<file path="config.mk">
export PLATFORM = ihp-sg13g2
export DESIGN_NAME = fifo_param
export DESIGN_NICKNAME = d
export VERILOG_FILES = /design/src/rtl/fifo_pkg.sv /design/src/rtl/fifo_ram_2p.sv /design/src/rtl/fifo_param.sv
export SDC_FILE = /design/constraint.sdc
export NUM_CORES = 1
export LEC_CHECK = 0
export ABC_CLOCK_PERIOD_IN_PS = 1800
export BUFFER_PORTS_ARGS = -buffer_cell sg13g2_buf_2
export CAP_MARGIN = 15
export CORE_UTILIZATION = 25
export CTS_CLUSTER_SIZE = 6
export DETAILED_ROUTE_END_ITERATION = 10
export PLACE_DENSITY = 0.42
export SLEW_MARGIN = 20
export SYNTH_ARGS = -nofsm -noshare
export SYNTH_HDL_FRONTEND = slang
export SYNTH_HIERARCHICAL = 1
export SYNTH_SLANG_ARGS = --single-unit
</file>
<file path="constraint.sdc">
create_clock -name clk -period 1.8 [get_ports clk]
set_clock_uncertainty 0.1 [all_clocks]
set_input_delay 0.27 -clock clk [delete_from_list [all_inputs] [get_ports clk]]
set_output_delay 0.27 -clock clk [all_outputs]
set_load 0.02 [all_outputs]
</file>
<file path="src/rtl/fifo_pkg.sv">
// rtl/fifo_pkg.sv - shared defaults and derived constants for fifo_param
package fifo_pkg;

    localparam int DATA_WIDTH_DEF  = 6;
    localparam int ADDR_WIDTH_DEF  = 3;
    localparam int DEPTH_DEF       = 1 << ADDR_WIDTH_DEF;
    localparam int UMBRAL_BAJO_DEF = 2;
    localparam int UMBRAL_ALTO_DEF = 6;

    function automatic int depth_of(input int addr_width);
        return 1 << addr_width;
    endfunction

endpackage

</file>
<file path="src/rtl/fifo_ram_2p.sv">
// rtl/fifo_ram_2p.sv - simple dual-port RAM, one write port, one registered read port
module fifo_ram_2p
    import fifo_pkg::*;
#(
    parameter int DATA_WIDTH = DATA_WIDTH_DEF,
    parameter int ADDR_WIDTH = ADDR_WIDTH_DEF
) (
    input  logic                  clk,
    input  logic                  reset,
    input  logic                  wr_en,
    input  logic [ADDR_WIDTH-1:0] wr_addr,
    input  logic [DATA_WIDTH-1:0] wr_data,
    input  logic                  rd_en,
    input  logic [ADDR_WIDTH-1:0] rd_addr,
    output logic [DATA_WIDTH-1:0] rd_data
);

    localparam int DEPTH = depth_of(ADDR_WIDTH);

    logic [DATA_WIDTH-1:0] mem_q [0:DEPTH-1];
    logic [DATA_WIDTH-1:0] rd_data_q;
    logic [DATA_WIDTH-1:0] rd_data_d;

    // Read sees the pre-write contents when both ports hit the same entry.
    always_ff @(posedge clk) begin
        if (wr_en) begin
            mem_q[wr_addr] <= wr_data;
        end
    end

    always_comb begin
        rd_data_d = rd_data_q;
        if (rd_en) begin
            rd_data_d = mem_q[rd_addr];
        end
    end

    always_ff @(posedge clk) begin
        if (reset) begin
            rd_data_q <= '0;
        end else begin
            rd_data_q <= rd_data_d;
        end
    end

    assign rd_data = rd_data_q;

endmodule

</file>
<file path="src/rtl/fifo_param.sv">
// rtl/fifo_param.sv - parametrised synchronous FIFO with thresholds and hysteretic Pausa
// Optional build macro: FIFO_STICKY_ERROR_EN (Error_Fifo held until reset).
module fifo_param
    import fifo_pkg::*;
#(
    parameter int DATA_WIDTH = DATA_WIDTH_DEF,
    parameter int ADDR_WIDTH = ADDR_WIDTH_DEF
) (
    input  logic                  clk,
    input  logic                  reset,
    input  logic                  push,
    input  logic                  pop,
    input  logic [DATA_WIDTH-1:0] Fifo_Data_in,
    input  logic [ADDR_WIDTH:0]   umbral_bajo,
    input  logic [ADDR_WIDTH:0]   umbral_alto,
    output logic [DATA_WIDTH-1:0] Fifo_Data_out,
    output logic                  data_valid,
    output logic [ADDR_WIDTH:0]   num_mem,
    output logic                  Fifo_Empty,
    output logic                  Fifo_Full,
    output logic                  Almost_Empty,
    output logic                  Almost_Full,
    output logic                  Pausa,
    output logic                  Error_Fifo
);

    localparam logic [ADDR_WIDTH:0] DEPTH_CNT = {1'b1, {ADDR_WIDTH{1'b0}}};

    logic [ADDR_WIDTH-1:0] wr_ptr_q, wr_ptr_d;
    logic [ADDR_WIDTH-1:0] rd_ptr_q, rd_ptr_d;
    logic [ADDR_WIDTH:0]   num_mem_q, num_mem_d;
    logic                  empty_q, empty_d;
    logic                  full_q, full_d;
    logic                  almost_empty_q, almost_empty_d;
    logic                  almost_full_q, almost_full_d;
    logic                  pausa_q, pausa_d;
    logic                  error_q, error_d;
    logic                  valid_q, valid_d;
    logic                  push_ok, pop_ok, rejected;

    assign pop_ok   = pop & ~empty_q;
    assign push_ok  = push & (~full_q | pop_ok);
    assign rejected = (push & ~push_ok) | (pop & ~pop_ok);

    always_comb begin
        wr_ptr_d       = push_ok ? wr_ptr_q + ADDR_WIDTH'(1) : wr_ptr_q;
        rd_ptr_d       = pop_ok  ? rd_ptr_q + ADDR_WIDTH'(1) : rd_ptr_q;
        num_mem_d      = num_mem_q + (ADDR_WIDTH+1)'(push_ok) - (ADDR_WIDTH+1)'(pop_ok);
        empty_d        = (num_mem_d == '0);
        full_d         = (num_mem_d == DEPTH_CNT);
        almost_empty_d = (num_mem_d != '0) && (num_mem_d <= umbral_bajo);
        almost_full_d  = (num_mem_d >= umbral_alto) && (num_mem_d < DEPTH_CNT);
        valid_d        = pop_ok;
        // Hysteresis: between the two thresholds Pausa keeps its previous state.
        pausa_d = pausa_q;
        if (num_mem_d >= umbral_alto) begin
            pausa_d = 1'b1;
        end else if (num_mem_d <= umbral_bajo) begin
            pausa_d = 1'b0;
        end
`ifdef FIFO_STICKY_ERROR_EN
        error_d = error_q | rejected;
`else
        error_d = rejected;
`endif
    end

    always_ff @(posedge clk) begin
        if (reset) begin
            wr_ptr_q       <= '0;
            rd_ptr_q       <= '0;
            num_mem_q      <= '0;
            empty_q        <= 1'b1;
            full_q         <= 1'b0;
            almost_empty_q <= 1'b0;
            almost_full_q  <= 1'b0;
            pausa_q        <= 1'b0;
            error_q        <= 1'b0;
            valid_q        <= 1'b0;
        end else begin
            wr_ptr_q       <= wr_ptr_d;
            rd_ptr_q       <= rd_ptr_d;
            num_mem_q      <= num_mem_d;
            empty_q        <= empty_d;
            full_q         <= full_d;
            almost_empty_q <= almost_empty_d;
            almost_full_q  <= almost_full_d;
            pausa_q        <= pausa_d;
            error_q        <= error_d;
            valid_q        <= valid_d;
        end
    end

    fifo_ram_2p #(
        .DATA_WIDTH(DATA_WIDTH),
        .ADDR_WIDTH(ADDR_WIDTH)
    ) u_ram (
        .clk     (clk),
        .reset   (reset),
        .wr_en   (push_ok),
        .wr_addr (wr_ptr_q),
        .wr_data (Fifo_Data_in),
        .rd_en   (pop_ok),
        .rd_addr (rd_ptr_q),
        .rd_data (Fifo_Data_out)
    );

    assign data_valid   = valid_q;
    assign num_mem      = num_mem_q;
    assign Fifo_Empty   = empty_q;
    assign Fifo_Full    = full_q;
    assign Almost_Empty = almost_empty_q;
    assign Almost_Full  = almost_full_q;
    assign Pausa        = pausa_q;
    assign Error_Fifo   = error_q;

endmodule

</file>
==> flow_metrics.env <==
export IMPL_total_leakage_power_uw=1.20
export IMPL_tap_cells=0
export IMPL_globalplace_congestion=0.448
export IMPL_dominant_combinational_cell_family_by_area_after_synthesis="multiplexers"
export IMPL_metal4_length_um=58
export IMPL_timing_max_slew_rel_slack=0.835
export IMPL_critical_path_most_common_cell="sg13g2_buf_1"
export IMPL_timing_hold_worst_start="umbral_alto[3]"
export IMPL_power_per_cell_area_mw_per_mm2=629
export IMPL_final_min_clock_period_ps=1590
export IMPL_route_detailed_wl_per_inst_um=26.1
export IMPL_synth_compound_gate_area_share=0.0866
export IMPL_synth_area_per_cell_um2=20.6
export IMPL_hold_class="in -> reg"
export IMPL_synth_seq_area_share=0.511
export IMPL_criticalPathCategory="reg -> reg"
export IMPL_final_max_slew_violation_count=0
export IMPL_vias=2545
export IMPL_drt_antenna_violating_nets=0
export IMPL_antenna_found_initial=0
export IMPL_metal2_length_mm=6.18
export IMPL_syn_inst=331
export IMPL_cts_path_max_buffers=2
export IMPL_postCtsResizedCells=0
export IMPL_cts_inserted_buffers=17
export IMPL_overflow=0
export IMPL_cp_cell_sequence="nand2b_1, buf_1, nor2_1, buf_1, a22oi_1, nand3b_1, a221oi_1, nor3_1, o21ai_1"
export IMPL_detail_route_drc_violations=0
export IMPL_postLayoutCoreUtil=0.307
export IMPL_timing_critical_path_from_type="flip-flop"
export IMPL_effective_utilization_at_floorplan=0.254
export IMPL_first_pass_detailed_route_iteration_total=5
export IMPL_vdd_ir_drop_max_mv=4.24
export IMPL_pin_count=35
export IMPL_ys_flop_type="sg13g2_dfrbpq_1"
export IMPL_metal3WireLength_mm=5.90
export IMPL_grt_max_degree=17
export IMPL_r2r_start="Fifo_Empty"
export IMPL_muxShareOfSynthArea=0.162
export IMPL_placeableCoreArea_mm2=0.0268
export IMPL_endpoint_kind="flip-flop"
export IMPL_dp_hpwl_mm=8.77
export IMPL_cp_data_required_time_ps=1860
export IMPL_setup_repair_bufs_after_cts=0
export IMPL_grt_setup_unrepaired="false"
export IMPL_htreeDepth=4
export IMPL_worstRegToRegCells=9
export IMPL_ys_ff_latch=71
export IMPL_routed_via_density=5.47
export IMPL_fmax_mhz=627
export IMPL_std_cell_rows=43
export IMPL_cts_tree="built"
export IMPL_failed_checks="fanout limit"
export IMPL_outcome="finished, violations left"
export IMPL_antenna_cells=0
export IMPL_report_final_setup_viol=0
export IMPL_die_area_mm2=0.0400
export IMPL_fin_hold_ws_ps=43.1
export IMPL_cpPeakStageDelay_ps=210
export IMPL_setup_total_negative_slack_ps=0
export IMPL_post_synth_instance_area_mm2=0.00681
export IMPL_area_overhead_of_the_layout_relative_to_synthesis_pct=20.8
export IMPL_grtUsageTotal=0.0434
export IMPL_clkTransAtPathRegs_ps=30
export IMPL_clock_sinks=71
export IMPL_arr_time_crit_path_ps=1650
export IMPL_detail_route_iter0_violations=106
export IMPL_holdBufCountCts=0
export IMPL_finalCritPeriodShare=0.886
export IMPL_first_global_vias=2777
export IMPL_whs_path_depth=2
export IMPL_layout_drive_gt1_share=0.161
export IMPL_mostFrequentLayoutCells="sg13g2_dfrbpq_1 (71), sg13g2_tiehi (71), sg13g2_mux2_1 (48)"
export IMPL_totalPowerFinal_uw=5170
export IMPL_synth_simple_gate_area_frac=0.151
export IMPL_master_of_the_slowest_instance_on_the_critical_path="sg13g2_nand2b_1"
export IMPL_fanout_violations=1
export IMPL_clock_latency_ps=300
export IMPL_cp_max_fo=6
export IMPL_worst_setup_path_startpoint="Fifo_Empty"
export IMPL_die_w_um=200
export IMPL_cap_viol_max_count=0
export IMPL_area_share_of_xor_xnor_cells_in_the_synthesized_design=0.0256
export IMPL_finalHoldViolCount=0
export IMPL_ys_warn_count=4
export IMPL_route_final_wire_length_mm=12.1
export IMPL_final_net_count=476
export IMPL_floorplan_die_height_um=200
export IMPL_port_buffers=34
export IMPL_clk_root_buffer_cell="sg13g2_buf_8"
export IMPL_tightestPinTransition_ps=413
export IMPL_wire_length_of_the_first_global_routing_pass_mm=19.0
export IMPL_synthDistinctLibCells=39
-- area by class of cell --
cell class              instances  area [um^2]
fillers                      1780        18500
flip-flops and latches         71         3480
multi-input cells             232         2890
clock buffers                  17          749
tie cells                      71          515
repair buffers                 56          474
inverters                       9         61.7
clock inverters                 9         49.0
-- per-stage QoR --
stage,setup WS [ps],std cells,instance area [um^2]
after floorplan,399,400,7310
after global placement,75.7,439,7420
after detailed placement,77.6,439,7420
after CTS,190,465,8220
after global routing,26.6,465,8220
final,205,465,8220
-- Yosys cell counts (2+ instances only) --
master           instances  area [um^2]
sg13g2_buf_16            4          181
sg13g2_nor2_1           20          145
sg13g2_nand2b_2          2         29.0
sg13g2_a21oi_2           6         87.1
sg13g2_or4_1             3         43.5
sg13g2_buf_8             3         70.8
sg13g2_nor2_2            7         76.2
sg13g2_inv_1             8         43.5
sg13g2_nor4_1            4         43.5
sg13g2_buf_2             2         18.1
sg13g2_xor2_1            7          102
sg13g2_nand2b_1         34          308
sg13g2_nor3_1           10         90.7
sg13g2_a21o_1            2         25.4
sg13g2_nand3_1           5         45.4
sg13g2_a221oi_1          3         43.5
sg13g2_mux2_1           48          871
sg13g2_nand2_1           7         50.8
sg13g2_a22oi_1           4         43.4
sg13g2_or2_1             3         27.2
sg13g2_mux4_1            6          229
sg13g2_and2_1            3         27.2
sg13g2_buf_4             4         58.1
sg13g2_buf_1             4         29.0
sg13g2_dfrbpq_1         71         3480
sg13g2_xnor2_1           5         72.6
sg13g2_and4_1            2         29.0
sg13g2_o21ai_1          35          318
sg13g2_a21oi_1           8         72.6
sg13g2_tiehi             2         14.5
-- worst max-delay path: cells and delay by family (launching register included) --
kind,cells,cell delay (ps)
AOI/OAI and AO/OA,3,360
buffers and inverters,2,280
DFF,1,200
and+or+nand+nor,4,520
-- where the power goes --
part	switching [uW]	total, uW	internal, uW
sequential	116	2650	2530
clock	557	1900	1340
combinational	286	626	340
-- final timing paths --
path / end / slack (ps)
setup / recovery: Pausa / 210
hold / removal: Almost_Full / 40
setup reg to reg: Pausa / 210
hold reg to reg: u_ram/mem_q[6][5] / 210
-- layer usage --
layer   vias to the layer above  global-route usage  share of wire
Metal5                        -                   0              0
Metal4                        0                   0         0.0048
Metal3                       15              0.0756           0.49
Metal2                     1110               0.100           0.51
Metal1                     1420                   -              -
-- logic make-up (layout without fill, tap and decap cells) --
family / count (synthesis) / after routing
compound gates: 58 / 58
xor+xnor: 12 / 12
buf+inv: 26 / 91
flops: 71 / 71
mux: 54 / 54
other cells: 2 / 71
simple gates: 108 / 108
-- state kept, by name (all words and copies together), names as in the netlist, 3 cells and up --
| signal | cells |
|---|---|
| num_mem | 4 |
| rd_ptr_q | 3 |
| u_ram/mem_q | 48 |
| u_ram/rd_data | 6 |
| wr_ptr_q | 3 |
No activity file was read; power rests on OpenSTA's default activity.
